`src/rtl/loopback_smoke_pkg.sv`:
```
// rtl/loopback_smoke_pkg.sv - shared types and constants for the loopback smoke increment pipe
// Contents: inc_state_e (flush/drain FSM states), INC_OVF_VAL, DEF_TAG_W,
// inc_rsp_t (response record), inc_calc() (increment with overflow flag).
package loopback_smoke_pkg;

    typedef enum logic [1:0] {
        IDLE   = 2'd0,
        ACTIVE = 2'd1,
        DRAIN  = 2'd2
    } inc_state_e;

    // Largest positive 32-bit signed value; incrementing it is the only overflow.
    localparam logic [31:0] INC_OVF_VAL = 32'h7FFF_FFFF;

    localparam int DEF_TAG_W = 4;

    typedef struct packed {
        logic [DEF_TAG_W-1:0] tag;
        logic [31:0]          val;
        logic                 ovf;
    } inc_rsp_t;

    // Returns {ovf, v+1}. 32'hFFFF_FFFF wraps to 0 without flagging overflow,
    // because -1 + 1 = 0 is a valid signed result.
    function automatic logic [32:0] inc_calc(input logic [31:0] v);
        return {(v == INC_OVF_VAL), v + 32'd1};
    endfunction

endpackage

```
`src/rtl/loopback_smoke_inc_pipe_if.sv`:
```
// rtl/loopback_smoke_inc_pipe_if.sv - request/response stream bundle for the increment pipe
// Signals: req_valid/req_ready/req_tag/req_val (request stream),
// rsp_valid/rsp_ready/rsp_tag/rsp_val/rsp_ovf (response stream).
// Modports: master (request producer / response consumer), slave (the pipe).
interface loopback_smoke_inc_pipe_if
    import loopback_smoke_pkg::*;
#(
    parameter int TAG_W = DEF_TAG_W
);
    logic             req_valid;
    logic             req_ready;
    logic [TAG_W-1:0] req_tag;
    logic [31:0]      req_val;

    logic             rsp_valid;
    logic             rsp_ready;
    logic [TAG_W-1:0] rsp_tag;
    logic [31:0]      rsp_val;
    logic             rsp_ovf;

    modport master (
        output req_valid, req_tag, req_val, rsp_ready,
        input  req_ready, rsp_valid, rsp_tag, rsp_val, rsp_ovf
    );

    modport slave (
        input  req_valid, req_tag, req_val, rsp_ready,
        output req_ready, rsp_valid, rsp_tag, rsp_val, rsp_ovf
    );

endinterface

```
`src/rtl/loopback_smoke_fifo.sv`:
```
// rtl/loopback_smoke_fifo.sv - synchronous FIFO holding queued increment responses
// Ports: clock, reset (sync active-high), push/push_data, pop/pop_data (head,
// combinational), full, empty, count. Push when full and pop when empty are ignored.
module loopback_smoke_fifo #(
    parameter int DEPTH = 4,
    parameter int WIDTH = 37
) (
    input  logic                     clock,
    input  logic                     reset,
    input  logic                     push,
    input  logic [WIDTH-1:0]         push_data,
    input  logic                     pop,
    output logic [WIDTH-1:0]         pop_data,
    output logic                     full,
    output logic                     empty,
    output logic [$clog2(DEPTH):0]   count
);
    localparam int PW = $clog2(DEPTH);
    localparam logic [PW-1:0] PTR_ONE  = PW'(1);
    localparam logic [PW:0]   CNT_ONE  = (PW + 1)'(1);
    localparam logic [PW:0]   CNT_FULL = (PW + 1)'(DEPTH);

    logic [PW-1:0]    wr_ptr_q, wr_ptr_d;
    logic [PW-1:0]    rd_ptr_q, rd_ptr_d;
    logic [PW:0]      count_q, count_d;
    logic [WIDTH-1:0] mem_q [DEPTH];
    logic [WIDTH-1:0] mem_d [DEPTH];
    logic             do_push;
    logic             do_pop;

    assign full     = (count_q == CNT_FULL);
    assign empty    = (count_q == '0);
    assign count    = count_q;
    assign pop_data = mem_q[rd_ptr_q];

    always_comb begin
        do_push  = push && !full;
        do_pop   = pop && !empty;
        wr_ptr_d = wr_ptr_q;
        rd_ptr_d = rd_ptr_q;
        count_d  = count_q;
        mem_d    = mem_q;
        if (do_push) begin
            mem_d[wr_ptr_q] = push_data;
            wr_ptr_d        = wr_ptr_q + PTR_ONE;
        end
        if (do_pop) begin
            rd_ptr_d = rd_ptr_q + PTR_ONE;
        end
        if (do_push && !do_pop) begin
            count_d = count_q + CNT_ONE;
        end else if (!do_push && do_pop) begin
            count_d = count_q - CNT_ONE;
        end
    end

    always_ff @(posedge clock) begin
        if (reset) begin
            wr_ptr_q <= '0;
            rd_ptr_q <= '0;
            count_q  <= '0;
        end else begin
            wr_ptr_q <= wr_ptr_d;
            rd_ptr_q <= rd_ptr_d;
            count_q  <= count_d;
        end
    end

    // Storage is never read while empty, so it needs no reset.
    always_ff @(posedge clock) begin
        mem_q <= mem_d;
    end

endmodule

```
`src/rtl/loopback_smoke_inc_pipe.sv`:
```
// rtl/loopback_smoke_inc_pipe.sv - in-order increment engine with flush/drain FSM
// Ports: clock, reset (sync active-high), bus (slave: request/response streams),
// flush (level: drain and block input), flush_done (one-cycle pulse when drained),
// req_count/rsp_count (handshake counters, only with LOOPBACK_SMOKE_INC_PIPE_STATS_EN).
module loopback_smoke_inc_pipe
    import loopback_smoke_pkg::*;
#(
    parameter int DEPTH = 4,
    parameter int TAG_W = DEF_TAG_W
) (
    input  logic                            clock,
    input  logic                            reset,
    loopback_smoke_inc_pipe_if.slave        bus,
    input  logic                            flush,
    output logic                            flush_done
`ifdef LOOPBACK_SMOKE_INC_PIPE_STATS_EN
    ,
    output logic [31:0]                     req_count,
    output logic [31:0]                     rsp_count
`endif
);
    localparam int CW    = $clog2(DEPTH) + 1;
    localparam int WIDTH = TAG_W + 33;
    localparam logic [CW-1:0] CNT_ONE = CW'(1);

    inc_state_e       state_q, state_d;
    logic             flush_done_q, flush_done_d;
    logic             fifo_full;
    logic             fifo_empty;
    logic [CW-1:0]    fifo_count;
    logic [WIDTH-1:0] push_data;
    logic [WIDTH-1:0] head;
    logic [32:0]      inc_res;
    logic             req_fire;
    logic             rsp_fire;
    logic             drained_next;

    // Ready depends only on registered state, so a request in the same cycle
    // that flush rises is still accepted, and a full FIFO never bypasses.
    assign bus.req_ready = (state_q == ACTIVE) && !fifo_full;
    assign req_fire      = bus.req_valid && bus.req_ready;
    assign rsp_fire      = bus.rsp_valid && bus.rsp_ready;

    assign inc_res   = inc_calc(bus.req_val);
    assign push_data = {bus.req_tag, inc_res[31:0], inc_res[32]};

    loopback_smoke_fifo #(
        .DEPTH (DEPTH),
        .WIDTH (WIDTH)
    ) u_fifo (
        .clock     (clock),
        .reset     (reset),
        .push      (req_fire),
        .push_data (push_data),
        .pop       (rsp_fire),
        .pop_data  (head),
        .full      (fifo_full),
        .empty     (fifo_empty),
        .count     (fifo_count)
    );

    // Head fields are forced to zero while empty so stale storage never shows.
    assign bus.rsp_valid = !fifo_empty;
    assign bus.rsp_tag   = fifo_empty ? '0 : head[WIDTH-1 -: TAG_W];
    assign bus.rsp_val   = fifo_empty ? '0 : head[32:1];
    assign bus.rsp_ovf   = fifo_empty ? 1'b0 : head[0];

    // No pushes happen in DRAIN, so the FIFO is empty after this edge when it
    // already is, or when its last entry is popping now.
    assign drained_next = (fifo_count == '0) || ((fifo_count == CNT_ONE) && rsp_fire);

    always_comb begin
        state_d      = state_q;
        flush_done_d = 1'b0;
        unique case (state_q)
            IDLE: begin
                if (!flush) state_d = ACTIVE;
            end
            ACTIVE: begin
                if (flush) state_d = DRAIN;
            end
            DRAIN: begin
                if (drained_next) begin
                    flush_done_d = 1'b1;
                    state_d      = flush ? IDLE : ACTIVE;
                end
            end
            default: state_d = IDLE;
        endcase
    end

    always_ff @(posedge clock) begin
        if (reset) begin
            state_q      <= IDLE;
            flush_done_q <= 1'b0;
        end else begin
            state_q      <= state_d;
            flush_done_q <= flush_done_d;
        end
    end

    assign flush_done = flush_done_q;

`ifdef LOOPBACK_SMOKE_INC_PIPE_STATS_EN
    logic [31:0] req_count_q, req_count_d;
    logic [31:0] rsp_count_q, rsp_count_d;

    always_comb begin
        req_count_d = req_count_q + {31'd0, req_fire};
        rsp_count_d = rsp_count_q + {31'd0, rsp_fire};
    end

    always_ff @(posedge clock) begin
        if (reset) begin
            req_count_q <= '0;
            rsp_count_q <= '0;
        end else begin
            req_count_q <= req_count_d;
            rsp_count_q <= rsp_count_d;
        end
    end

    assign req_count = req_count_q;
    assign rsp_count = rsp_count_q;
`endif

endmodule
```
`src/flat_wrapper.sv`:
```
// flat-port wrapper written by rule: the top's interface ports become plain ports
module loopback_smoke_inc_pipe_flat import loopback_smoke_pkg::*;
#(
    parameter int DEPTH = 4,
    parameter int TAG_W = DEF_TAG_W
)
  (clock, reset, flush, flush_done, bus_req_valid, bus_req_tag, bus_req_val, bus_rsp_ready, bus_req_ready, bus_rsp_valid, bus_rsp_tag, bus_rsp_val, bus_rsp_ovf);
  loopback_smoke_inc_pipe_if #(.TAG_W(TAG_W)) bus_i ();
  input  logic clock;
  input  logic reset;
  input  logic flush;
  output logic flush_done;
  input wire logic [$bits(bus_i.req_valid)-1:0] bus_req_valid;
  input wire logic [$bits(bus_i.req_tag)-1:0] bus_req_tag;
  input wire logic [$bits(bus_i.req_val)-1:0] bus_req_val;
  input wire logic [$bits(bus_i.rsp_ready)-1:0] bus_rsp_ready;
  output wire logic [$bits(bus_i.req_ready)-1:0] bus_req_ready;
  output wire logic [$bits(bus_i.rsp_valid)-1:0] bus_rsp_valid;
  output wire logic [$bits(bus_i.rsp_tag)-1:0] bus_rsp_tag;
  output wire logic [$bits(bus_i.rsp_val)-1:0] bus_rsp_val;
  output wire logic [$bits(bus_i.rsp_ovf)-1:0] bus_rsp_ovf;
  assign bus_i.req_valid = bus_req_valid;
  assign bus_i.req_tag = bus_req_tag;
  assign bus_i.req_val = bus_req_val;
  assign bus_i.rsp_ready = bus_rsp_ready;
  assign bus_req_ready = bus_i.req_ready;
  assign bus_rsp_valid = bus_i.rsp_valid;
  assign bus_rsp_tag = bus_i.rsp_tag;
  assign bus_rsp_val = bus_i.rsp_val;
  assign bus_rsp_ovf = bus_i.rsp_ovf;
  loopback_smoke_inc_pipe #(.DEPTH(DEPTH), .TAG_W(TAG_W)) u_core (.clock(clock), .reset(reset), .bus(bus_i), .flush(flush), .flush_done(flush_done));
endmodule
```
`config.mk`:
```
export PLATFORM = asap7
export DESIGN_NAME = loopback_smoke_inc_pipe_flat
export DESIGN_NICKNAME = d
export VERILOG_FILES = /design/src/rtl/loopback_smoke_pkg.sv /design/src/rtl/loopback_smoke_inc_pipe_if.sv /design/src/rtl/loopback_smoke_fifo.sv /design/src/rtl/loopback_smoke_inc_pipe.sv /design/src/flat_wrapper.sv
export SDC_FILE = /design/constraint.sdc
export NUM_CORES = 1
export LEC_CHECK = 0
export BUFFER_PORTS_ARGS = -buffer_cell BUFx2_ASAP7_75t_R
export CORE_AREA = 2 2 19.6 19.8
export CORNER = TC
export DETAILED_ROUTE_END_ITERATION = 6
export DIE_AREA = 0 0 21.6 21.8
export PLACE_DENSITY_LB_ADDON = 0.25
export SLEW_MARGIN = 20
export SYNTH_ARGS = -nofsm -noshare
export SYNTH_HDL_FRONTEND = slang
export SYNTH_SLANG_ARGS = --single-unit
```
`constraint.sdc`:
```
# times in ps, capacitances in fF
create_clock -name clock -period 360 [get_ports clock]
set_input_delay 0 -clock clock [delete_from_list [all_inputs] [get_ports clock]]
set_output_delay 0 -clock clock [all_outputs]
set_load 1 [all_outputs]
```
==> results of run 1 <==
## stage by stage
step / hold slack, ps / TNS [ps] / worst slack (ps) / power (mW) / cell area (um2)
floorplan: -5.29 / 0 / 88.1 / 1.44 / 119
global placement: 17.6 / 0 / 74.2 / 1.60 / 125
detailed placement: 17.5 / 0 / 72.1 / 1.60 / 125
CTS: 0.486 / 0 / 18.9 / 2.12 / 139
global route: 0.840 / -3.88 / -1.86 / 2.18 / 139
finish: 4.41 / 0 / 9.57 / 2.10 / 139
## registers in the layout (all words and copies together), names as in the netlist
register / count
u_core.u_fifo.rd_ptr_q: 2
u_core.u_fifo.count: 3
u_core.u_fifo.wr_ptr_q: 2
u_core.flush_done: 1
u_core.state_q: 2
u_core.u_fifo.mem_q: 148
## cell families (layout without fill, tap and decap cells)
family / Yosys count / after routing
and+or+nand+nor: 308 / 308
AOI/OAI and AO/OA: 276 / 276
DFF: 158 / 158
buffers and inverters: 153 / 331
xor gates and xnor gates: 34 / 34
## critical path, stage by stage (launching register included)
cell and delay, ps:
DFFHQNx3_ASAP7_75t_R 74, BUFx6f_ASAP7_75t_R 34, NAND2x1_ASAP7_75t_R 37, OA211x2_ASAP7_75t_R 32, OA21x2_ASAP7_75t_R 24, BUFx2_ASAP7_75t_R 20
## routing by layer
| layer | routed length (um) | vias up |
|---|---|---|
| M1 | - | 3430 |
| M2 | 1130 | 4604 |
| M3 | 1230 | 283 |
| M4 | 151 | 64 |
| M5 | 68 | 0 |
| M6 | 0 | 0 |
| M7 | 0 | - |
## worst max path at each step
stage / to / slack (ps) / startpoint / depth (start not counted)
finish: bus_rsp_val[11] / 10 / u_core.u_fifo.rd_ptr_q[0]$_SDFFE_PP0P_ / 5
floorplan: u_core.u_fifo.mem_q[106]$_DFFE_PP_ / 88 / u_core.u_fifo.count[0]$_SDFFE_PP0P_ / 8
global route: bus_rsp_val[26] / -2 / u_core.u_fifo.rd_ptr_q[0]$_SDFFE_PP0P_ / 5
CTS: bus_rsp_val[29] / 19 / u_core.u_fifo.count[1]$_SDFFE_PP0P_ / 5
detailed placement: u_core.u_fifo.mem_q[141]$_DFFE_PP_ / 72 / bus_req_val[0] / 6
global placement: u_core.u_fifo.mem_q[141]$_DFFE_PP_ / 74 / bus_req_val[0] / 6
## cell type report
cell class | count | area [um2] | share of cell area
multi-input combinational | 618 | 63.8 | 0.457
tap | 130 | 3.79 | 0.0272
sequential | 158 | 46.1 | 0.331
inverter | 86 | 3.76 | 0.0270
timing repair buffer | 215 | 16.5 | 0.118
clock inverter | 6 | 0.496 | 0.00356
clock buffer | 24 | 5.04 | 0.0362
## power by group
| part | switching, mW | internal, mW |
|---|---|---|
| Combinational | 0.352 | 0.437 |
| Sequential | 0.0765 | 0.732 |
| Clock | 0.206 | 0.299 |
| Total | 0.635 | 1.47 |
## cells in the final DEF (no fill, tap or decap), types with 3 or more instances in the layout
cell	netlist	final
INVx1_ASAP7_75t_R	86	86
BUFx2_ASAP7_75t_R	46	199
INVx3_ASAP7_75t_R	0	4
AND4x2_ASAP7_75t_R	5	5
AND5x1_ASAP7_75t_R	7	7
AO21x1_ASAP7_75t_R	22	22
OA211x2_ASAP7_75t_R	75	75
OR4x1_ASAP7_75t_R	5	5
NOR2x1_ASAP7_75t_R	12	12
XNOR2x2_ASAP7_75t_R	22	22
NAND2x1_ASAP7_75t_R	174	174
XOR2x2_ASAP7_75t_R	7	7
BUFx3_ASAP7_75t_R	14	8
AOI21x1_ASAP7_75t_R	40	40
BUFx6f_ASAP7_75t_R	5	8
AND5x2_ASAP7_75t_R	3	3
OA21x2_ASAP7_75t_R	133	133
AND3x1_ASAP7_75t_R	17	17
BUFx10_ASAP7_75t_R	0	19
XOR2x1_ASAP7_75t_R	4	4
DFFHQNx1_ASAP7_75t_R	158	157
AND2x2_ASAP7_75t_R	64	64
AND4x1_ASAP7_75t_R	17	17
## repair_timing
action | in CTS | in global routing
endpoints found under the hold margin | 156 | 1
endpoints found under the setup margin | 0 | 6
resized for setup | 0 | 1
setup buffers | 0 | 0
hold buffers | 117 | 1
==> reports/metrics.sh, run 1 <==
DIE_W_UM=21.6
CTS_MAX_PATH_BUFFERS=2
DATA_ARRIVAL_AT_THE_ENDPOINT_OF_THE_CRITICAL_PATH_PS=350
SYNTH_COMB_AREA_LEADER='compound AO/OA/AOI/OAI gates'
PLACED_CELLS_INCL_TAPS=1089
RUN_STATUS='finished clean'
SYNTHESIS.AREA_UM2=119
SYNTH_SIMPLE_GATE_AREA_SHARE=0.238
SETUP_REPAIR_AFTER_GLOBAL_ROUTING_MISSED_ITS_MARGIN='true'
YOSYSWARNINGS=1
YOSYSSEQAREASHARE=0.387
ROUTE.FINAL.WIRE_LENGTH_MM=2.58
WORST_R2R_ENDPOINT='u_core.u_fifo.mem_q[68]$_DFFE_PP_'
SYNTHXORXNORAREAFRAC=0.0464
START_KIND='flip-flop'
SYNTH_COMMON_CELLS='174 x NAND2x1_ASAP7_75t_R, 158 x DFFHQNx1_ASAP7_75t_R, 133 x OA21x2_ASAP7_75t_R, 86 x INVx1_ASAP7_75t_R, 75 x OA211x2_ASAP7_75t_R'
PLACEABLECOREAREA_UM2=307
ROW_COUNT=65
YS_TYPES=31
GP_CONGESTION=0.522
CTS.HTREE.LEVELS=4
LEAST_MARGIN_PIN_SLEW_PS=160
TIMING.MAX_SLEW.REL_SLACK=0.500
SYNTHESIS.AREA_PER_INSTANCE_UM2=0.128
SYNTHCELLS=929
CTS-ROOT-BUF='BUFx4_ASAP7_75t_R'
POSTROUTEANTENNANETS=0
SYN2LAYOUT_AREA_GROWTH_PCT=17.0
CRITICAL_PATH_CLASS='reg2out'
WORSTHOLDPATHTYPE='in2reg'
CAP_VIOLATIONS=0
SYNTH_ADDER_AREA_SHARE=0
WORSTREGTOREGCELLS=6
FINAL.SETUP_SKEW_PS=7.80
GLOBALROUTETOTALUTIL=0.0662
WORST_VDD_IR_V=0.00380
DETAILEDPLACEMENTHPWL_MM=1.60
FINALSETUPVIOLCOUNT=0
SYNTH_TOP_FLOP_CELL='DFFHQNx1_ASAP7_75t_R'
SYNTH_COMPOUND_GATE_AREA_SHARE=0.251
SYNTH.FF_LATCH_COUNT=158
DRIVE_GT1_FRAC=0.503
CTS-BUFFERS-INSERTED=17
WORSTSKEWPAIRLATENCY_PS=87
DRC=0
ASYNCSETRESETFLOPFRACSYNTH=0
FLOORPLAN.INITIALDENSITY=0.388
POST-ROUTE-MIN-PERIOD_PS=350
SYN-NUM-NETS=970
DRT_ITER0_DRC=94
VIAS=8381
CLOCK_SLEW_SEEN_BY_THE_REGISTERS_OF_THE_WORST_SETUP_AND_HOLD_PATHS_PS=18
DETAILEDROUTE.FIRSTPASSITERATIONCOUNT=4
DIE_HEIGHT_UM=21.8
LEAKAGE_nW=131
HOLD_PATH_DEPTH=6
IO_PINS=81
HOLDCRITSTARTPOINT='bus_req_val[29]'
CRITICAL_PATH.MAX_FANOUT=57
NUM_ANTENNA_CELLS=0
TRITONCTS='done'
SYNTH.LARGEST_AREA_CELL='DFFHQNx1_ASAP7_75t_R'
FINALNETCOUNT=1137
POST-SYNTH-TOP-COUNT-CELL='NAND2x1_ASAP7_75t_R'
WORSTHOLDENDPOINT='u_core.u_fifo.mem_q[30]$_DFFE_PP_'
FIRST_PASS_GRT_WIRE_LENGTH_MM=4.00
IO_BUFFERS=80
DIE_AREA_UM2=471
POWER.DENSITY_mW_PER_MM2=15100
POST_DRT_WL_PER_CELL_UM=2.08
WORST_R2R_STARTPOINT='u_core.u_fifo.count[2]$_SDFFE_PP0P_'
GRT-OVFL-TOTAL=0
FIRST_GLOBAL_VIAS=7699
REPORT.FINAL.SLEW_VIOL_COUNT=0
ROUTED_VIA_DENSITY=6.78
FINALHOLDVIOLATIONS=0
LAYOUT.CELLS.NON_FILLER=1237
FINAL_MIN_PERIOD_OVER_CLOCK_PERIOD=0.973
GRT_UTIL_M4=0.0195
MAX_CLOCK_FREQ_MHz=2850
BUSIEST_LAYER='M2'
GRT_USE_M3=0.130
R2R_SLACK_PS=60
SYNTHDOMINANTCELLAREASHARE=0.387
FINALCOREUTILIZATION=0.454
GRT_USE_M2=0.156
GRT_START_MAX_NET_PINS=74
END_KIND='primary output'
POST_SYNTH_MAIN_AREA_CONTRIBUTORS='DFFHQNx1_ASAP7_75t_R 39%, NAND2x1_ASAP7_75t_R 13%, OA21x2_ASAP7_75t_R 11%, OA211x2_ASAP7_75t_R 7.3%, AND2x2_ASAP7_75t_R 4.7%'
CLOCK-SINKS=158
NFILLCELLS=1565
WORST_EP_REQUIRED_TIME_PS=360
No activity file was read; power rests on OpenSTA's default activity.
==> run 2: changes to the inputs <==
Settings changed: CORE_AREA 2 2 19.6 19.8 to 1.5 1.5 19.1 19.3, DIE_AREA 0 0 21.6 21.8 to 0 0 20.6 20.8.
==> run 2 against run 1 <==
The run now ends with negative setup slack unresolved. Sequential cell count is the same. Global-route usage grew 0.49 points. Largest power group unchanged. Total power shrank 0.13%. Utilization grew 0.20 points. Clock skew shrank 1.4 ps. Clock power is essentially flat. Worst setup slack lost 25 ps. Die area shrank 9.0%. Clock-buffer cell count shrank 3. Wire length shrank 3.0%. Via count grew 1.3%. Sequential power grew 0.9%.
==> reports/metrics.sh, run 2 (synthesis gave the netlist of run 1 again) <==
TRITONCTS='done'
CLOCK-SINKS=158  # unchanged
END_KIND='primary output'
POSTROUTEANTENNANETS=0  # unchanged
CLOCK_POWER_SHARE=0.240  # about the same
COMB_POWER_SHARE=0.372  # -0.004
WORST_R2R_STARTPOINT='u_core.u_fifo.count[0]$_SDFFE_PP0P_'
DETAILEDPLACEMENTHPWL_MM=1.61  # +1.1%
MAX_FFS_PER_REGISTER=148  # unchanged
DRC=0  # unchanged
FINALNETCOUNT=1141  # +0.35%
DRIVE_GT1_FRAC=0.511  # +0.00807
GP_CONGESTION=0.522  # -0.13%
CTS-ROOT-BUF='BUFx4_ASAP7_75t_R'
FINAL.SETUP_SKEW_PS=6.35  # -1.45 ps
GRT_START_MAX_NET_PINS=127  # +72%
LEAST_MARGIN_PIN_SLEW_PS=220  # +60.5 ps
HOLDCRITSTARTPOINT='bus_req_val[2]'
MAX_CLOCK_FREQ_MHz=2660  # -6.6%
TIMING.MAX_SLEW.REL_SLACK=0.311  # -0.189
INTPOWER_mW=1.44  # -1.7%
SETUP_TNS_PS=-182  # -182 ps
FIN_TOTAL_PWR_mW=2.10  # -0.13%
WORST_VDD_IR_V=0.00543  # +43%
CTS-BUFFERS-INSERTED=17  # unchanged
HOLD_PATH_DEPTH=6  # unchanged
POST-ROUTE-MIN-PERIOD_PS=375  # +25.0 ps
ROUTE.FINAL.WIRE_LENGTH_MM=2.50  # -3.0%
LAYOUT.CELLS.MOST_COMMON='BUFx2_ASAP7_75t_R'
WORSTHOLDENDPOINT='u_core.u_fifo.mem_q[3]$_DFFE_PP_'
NUM_ANTENNA_CELLS=0  # unchanged
VIAS=8492  # +1.3%
LAYOUT.CELL_AREA.NON_FILLER_UM2=140  # +0.74%
WORSTSKEWPAIRLATENCY_PS=86  # about the same
FINAL.SETUP.WORST_SLACK_PS=-15.4  # -25.0 ps
WHS_PS=2.43  # -1.97 ps
DETAILEDROUTE.FIRSTPASSITERATIONCOUNT=4  # unchanged
CRITICAL_PATH.MAX_FANOUT=126  # +120%
SW_FRAC_OF_TOTAL=0.313  # +0.0108
CTS_MAX_PATH_BUFFERS=2  # unchanged
POWER_SWITCHING_uW=657  # +3.5%
REPORT.FINAL.SLEW_VIOL_COUNT=0  # unchanged
ROW_COUNT=65  # unchanged
IO_PINS=81  # unchanged
PLACEMENT.CELL_AREA_UM2=126  # +0.42%
REGISTER_WITH_THE_MOST_FLIP_FLOPS='u_core.u_fifo.mem_q'
POWER.SHARE.SEQUENTIAL=0.388  # +0.004
DIE_HEIGHT_UM=20.8  # -4.6%
VIOLATIONS_IN_THE_FINAL_REPORTS='negative setup slack'
ROUTED_VIA_DENSITY=6.83  # +0.84%
CTS.HTREE.LEVELS=4  # unchanged
SYN2LAYOUT_AREA_GROWTH_PCT=17.9
PLACEABLECOREAREA_UM2=308  # +0.31%
MOSTFREQUENTLAYOUTCELLS='196 x BUFx2_ASAP7_75t_R, 168 x NAND2x1_ASAP7_75t_R, 157 x DFFHQNx1_ASAP7_75t_R'
WORSTREGTOREGCELLS=8  # +2
GRT-OVFL-TOTAL=0  # unchanged
FIRST_GLOBAL_VIAS=7962  # +3.4%
IO_BUFFERS=80  # unchanged
WORST_R2R_ENDPOINT='u_core.u_fifo.mem_q[1]$_DFFE_PP_'
CRITICAL_PATH_CLASS='reg2out'
CLOCK_SLEW_SEEN_BY_THE_REGISTERS_OF_THE_WORST_SETUP_AND_HOLD_PATHS_PS=19  # about the same
RUN_STATUS='finished with violations'
LEAKAGE_nW=133  # +1.5%
R2R_SLACK_PS=17  # -43 ps
POST_DRT_WL_PER_CELL_UM=2.01  # -3.5%
DIE_W_UM=20.6  # -4.6%
POWER.DENSITY_mW_PER_MM2=15000  # -0.86%
DIE_AREA_UM2=428  # -9.0%
DRT_ITER0_DRC=165  # +76%
FIRST_PASS_GRT_WIRE_LENGTH_MM=3.97  # -0.58%
CAP_VIOLATIONS=0  # unchanged
START_KIND='flip-flop'
FINALCOREUTILIZATION=0.456  # +0.00196
DATA_ARRIVAL_AT_THE_ENDPOINT_OF_THE_CRITICAL_PATH_PS=375  # +25 ps
FLOORPLAN.INITIALDENSITY=0.387  # -0.00119
GLOBALROUTETOTALUTIL=0.0712  # +0.00494
WORST_EP_REQUIRED_TIME_PS=360  # about the same
FINALHOLDVIOLATIONS=0  # unchanged
FINAL_MIN_PERIOD_OVER_CLOCK_PERIOD=1.04  # +0.0693
FINALSETUPVIOLCOUNT=15  # +15
WORSTHOLDPATHTYPE='in2reg'
-- run 2: changes by cell type in the layout (fill, tap and decap cells not counted), moves of 2 or more --
cell / change
INVx3_ASAP7_75t_R: -2
NAND2x1_ASAP7_75t_R: -6
INVx6_ASAP7_75t_R: +4
BUFx3_ASAP7_75t_R: +7
BUFx10_ASAP7_75t_R: -3
NAND2x2_ASAP7_75t_R: +6
BUFx2_ASAP7_75t_R: -3
INVx5_ASAP7_75t_R: +2
-- run 2: how the worst max path moves through the flow --
stage	startpoint	endpoint	slack [ps]	cells after the start
2_1_floorplan	u_core.u_fifo.count[0]$_SDFFE_PP0P_	u_core.u_fifo.mem_q[106]$_DFFE_PP_	88	8
3_3_place_gp	u_core.u_fifo.count[0]$_SDFFE_PP0P_	u_core.u_fifo.mem_q[139]$_DFFE_PP_	54	6
3_5_place_dp	u_core.u_fifo.count[0]$_SDFFE_PP0P_	u_core.u_fifo.mem_q[17]$_DFFE_PP_	47	5
4_1_cts	u_core.u_fifo.count[0]$_SDFFE_PP0P_	bus_rsp_val[14]	19	4
5_1_grt	u_core.u_fifo.rd_ptr_q[0]$_SDFFE_PP0P_	bus_rsp_val[10]	-18	5
6_report	u_core.u_fifo.rd_ptr_q[0]$_SDFFE_PP0P_	bus_rsp_val[3]	-15	4
-- run 2: cell type report --
class | instances | area (um2)
well taps | 130 | 3.79
clock buffers | 21 | 4.48
repair buffers | 219 | 16.9
fillers | 1598 | 168
multi-input cells | 618 | 64.1
clock inverters | 11 | 1.34
flip-flops and latches | 158 | 46.1
inverters | 86 | 3.76
-- run 2: what timing repair did --
item                                    in CTS  in global routing
setup buffers                                0                  0
resized for setup                            0                  7
hold buffers                               116                  0
endpoints found under the hold margin      156                  0
endpoints found under the setup margin       0                 29
-- run 2: stage by stage --
stage	instances	setup WS, ps
final	1243	-15.4
after global routing	1243	-17.6
after CTS	1243	18.6
after detailed placement	1095	47.3
after global placement	1095	53.8
after floorplan	929	88.1
-- run 2: power groups by stage --
stage	Clock, mW	Sequential, mW	Combinational, mW
6_report	0.505	0.815	0.781
5_1_grt	0.527	0.822	0.826
4_1_cts	0.510	0.814	0.783
3_5_place_dp	0	0.832	0.757
3_3_place_gp	0	0.833	0.754
2_1_floorplan	0	0.817	0.623
-- run 2: per-layer routing --
layer | up-vias | share of wire | GRT usage | wire, um
M7 | - | 0 | 0 | 0
M6 | 0 | 0 | 0 | 0
M5 | 0 | 0.025 | 0.0167 | 63
M4 | 64 | 0.064 | 0.0202 | 159
M3 | 329 | 0.48 | 0.141 | 1190
M2 | 4656 | 0.44 | 0.167 | 1090
M1 | 3443 | - | - | -
-- run 2: worst max-delay path, stage by stage, from the launching register on --
cell	delay, ps
DFFHQNx3_ASAP7_75t_R	75
BUFx12f_ASAP7_75t_R	32
OA211x2_ASAP7_75t_R	72
OA21x2_ASAP7_75t_R	26
BUFx2_ASAP7_75t_R	20
==> run 3: changes to the inputs <==
Settings changed: CORE_AREA 1.5 1.5 19.1 19.3 to 1.5 1.5 23.5 23.7, DIE_AREA 0 0 20.6 20.8 to 0 0 25 25.2.
==> run 3 against run 2 <==
Via count down 3.5%. Total power is 8.6% higher. The flow now finishes without violations. Sequential power down 0.5%. Sequential share of layout area fell by 0.48 points. Highest routed layer unchanged.
==> reports/metrics.sh, run 3 (synthesis gave the netlist of run 1 again) <==
IO_PINS=81  # unchanged
WORST_VDD_IR_V=0.00608  # +12%
FINALNETCOUNT=1124  # -1.5%
DRC=0  # unchanged
POWER.DENSITY_mW_PER_MM2=16000  # +7.0%
LEAKAGE_nW=134  # +1.0%
WORSTSKEWPAIRLATENCY_PS=80  # -6 ps
TIMING.MAX_SLEW.REL_SLACK=0.402  # +0.0911
FIRST_GLOBAL_VIAS=7660  # -3.8%
NUM_ANTENNA_CELLS=0  # unchanged
RUN_STATUS='finished clean'
MAX_CLOCK_FREQ_MHz=2810  # +5.5%
FINALHOLDVIOLATIONS=0  # unchanged
TIMING.CRITICAL_PATH.SLOWEST_STAGE_CELL='DFFHQNx3_ASAP7_75t_R'
CTS.HTREE.LEVELS=4  # unchanged
MOSTFREQUENTLAYOUTCELLS='186 x BUFx2_ASAP7_75t_R, 171 x NAND2x1_ASAP7_75t_R, 157 x DFFHQNx1_ASAP7_75t_R'
REGISTER_WITH_THE_MOST_FLIP_FLOPS='u_core.u_fifo.mem_q'
FINALCOREUTILIZATION=0.297  # -0.159
MAX_STAGE_DELAY_PS=74  # about the same
CLOCK-SINKS=158  # unchanged
POST-ROUTE-MIN-PERIOD_PS=356  # -19.6 ps
GP_CONGESTION=0.552  # +5.8%
END_KIND='primary output'
NFILLCELLS=2201  # +38%
DATA_ARRIVAL_AT_THE_ENDPOINT_OF_THE_CRITICAL_PATH_PS=356  # -20 ps
CRITICAL_PATH.MAX_FANOUT=116  # -7.9%
CTS-ROOT-BUF='BUFx8_ASAP7_75t_R'
FINAL_MIN_PERIOD_OVER_CLOCK_PERIOD=0.988  # -0.0543
TRITONCTS='done'
FIRST_PASS_GRT_WIRE_LENGTH_MM=4.18  # +5.3%
ROUTE.FINAL.WIRE_LENGTH_MM=2.72  # +9.1%
CTS_MAX_PATH_BUFFERS=2  # unchanged
TOTAL_AREA_OF_SEQUENTIAL_CELLS_UM2=46.1  # unchanged
DETAILEDPLACEMENTHPWL_MM=1.72  # +6.4%
ROW_COUNT=81  # +25%
LAYOUT.CELLS.MOST_COMMON='BUFx2_ASAP7_75t_R'
FINAL.SETUP_SKEW_PS=6.66  # +0.316 ps
DIE_AREA_UM2=630  # +47%
WORSTHOLDPATHTYPE='in2reg'
REPORT.FINAL.SLEW_VIOL_COUNT=0  # unchanged
FIN_TOTAL_PWR_mW=2.28  # +8.6%
CLOCK_SLEW_SEEN_BY_THE_REGISTERS_OF_THE_WORST_SETUP_AND_HOLD_PATHS_PS=14  # -5 ps
ROUTED_VIA_DENSITY=6.51  # -4.7%
GRT_START_MAX_NET_PINS=117  # -7.9%
DIE_HEIGHT_UM=25.2  # +21%
START_KIND='flip-flop'
LEAST_MARGIN_PIN_SLEW_PS=191  # -29.2 ps
IO_BUFFERS=80  # unchanged
MULTI_INPUT_GATE_AREA_UM2=63.9  # -0.27%
PATH_CELLS='BUFx12f -> OA211x2 -> OA21x2 -> BUFx2'
CAP_VIOLATIONS=0  # unchanged
MAX_FFS_PER_REGISTER=148  # unchanged
POST_DRT_WL_PER_CELL_UM=2.16  # +7.8%
FLOORPLAN.INITIALDENSITY=0.248  # -0.139
CTS-BUFFERS-INSERTED=17  # unchanged
WORST_EP_REQUIRED_TIME_PS=360  # about the same
DRT_ITER0_DRC=156  # -5.5%
GRT-OVFL-TOTAL=0  # unchanged
POSTROUTEANTENNANETS=0  # unchanged
SYN2LAYOUT_AREA_GROWTH_PCT=19.7
DETAILEDROUTE.FIRSTPASSITERATIONCOUNT=4  # unchanged
DIE_W_UM=25  # +21%
PLACEABLECOREAREA_UM2=481  # +56%
DRIVE_GT1_FRAC=0.501  # -0.0103
VIAS=8193  # -3.5%
CRITICAL_PATH_CLASS='reg2out'
FINALSETUPVIOLCOUNT=0  # -15
GLOBALROUTETOTALUTIL=0.0533  # -0.0179
[run 3: cell count changes in the layout (fill, tap and decap cells not counted), sizes merged]
cell,before,now
BUF,240,226
CKINVDC,1,3
INV,96,91
[run 3: final timing paths]
| check | start | slack (ps) | cells past startpoint | to |
|---|---|---|---|---|
| setup / recovery | u_core.u_fifo.rd_ptr_q[0]$_SDFFE_PP0P_ | 4 | 4 | bus_rsp_val[0] |
| setup reg to reg | u_core.u_fifo.count[0]$_SDFFE_PP0P_ | 55 | 8 | u_core.u_fifo.mem_q[145]$_DFFE_PP_ |
| hold reg to reg | u_core.u_fifo.mem_q[49]$_DFFE_PP_ | 53 | 1 | u_core.u_fifo.mem_q[49]$_DFFE_PP_ |
| hold / removal | bus_req_val[24] | 3 | 5 | u_core.u_fifo.mem_q[99]$_DFFE_PP_ |
[run 3: per-stage QoR]
step	worst slack (ps)	hold slack, ps	TNS, ps	std cells	cell area, um2
finish	4.18	3.10	0	1258	143
global route	-11.1	1.52	-83.7	1258	143
CTS	17.8	0.184	0	1258	142
detailed placement	70.6	17.4	0	1121	126
global placement	73.9	17.0	0	1121	126
floorplan	88.1	-5.29	0	929	119
[run 3: layout make-up]
class,instances,share of cell area
Multi-Input combinational cell,618,0.449
Sequential cell,158,0.323
Timing Repair Buffer,202,0.109
Clock buffer,24,0.0490
Tap cell,162,0.0331
Inverter,86,0.0264
Clock inverter,8,0.0108
[run 3: repair_timing]
| item | in CTS | in global routing |
|---|---|---|
| hold buffers | 105 | 0 |
| gates resized for setup | 0 | 4 |
| setup buffers | 0 | 0 |
| hold endpoints to repair | 156 | 0 |
| setup endpoints to repair | 0 | 18 |
[run 3: worst max-delay path: cells and delay by family, from the launching register on]
kind / cells / cell delay [ps]
buffers and inverters: 2 / 52
DFF: 1 / 74
AOI/OAI and AO/OA: 2 / 94
[run 3: per-layer routing]
| layer | global-route usage | wire (um) | up-vias |
|---|---|---|---|
| M1 | - | - | 3408 |
| M2 | 0.124 | 1180 | 4433 |
| M3 | 0.104 | 1300 | 285 |
| M4 | 0.0150 | 148 | 67 |
| M5 | 0.0183 | 100 | 0 |
| M6 | 0 | 0 | 0 |
| M7 | 0 | 0 | - |
[run 3: power breakdown]
| group | internal [mW] | switching, mW |
|---|---|---|
| Clock | 0.427 | 0.252 |
| Combinational | 0.436 | 0.356 |
| Sequential | 0.734 | 0.0762 |
| Total | 1.60 | 0.684 |
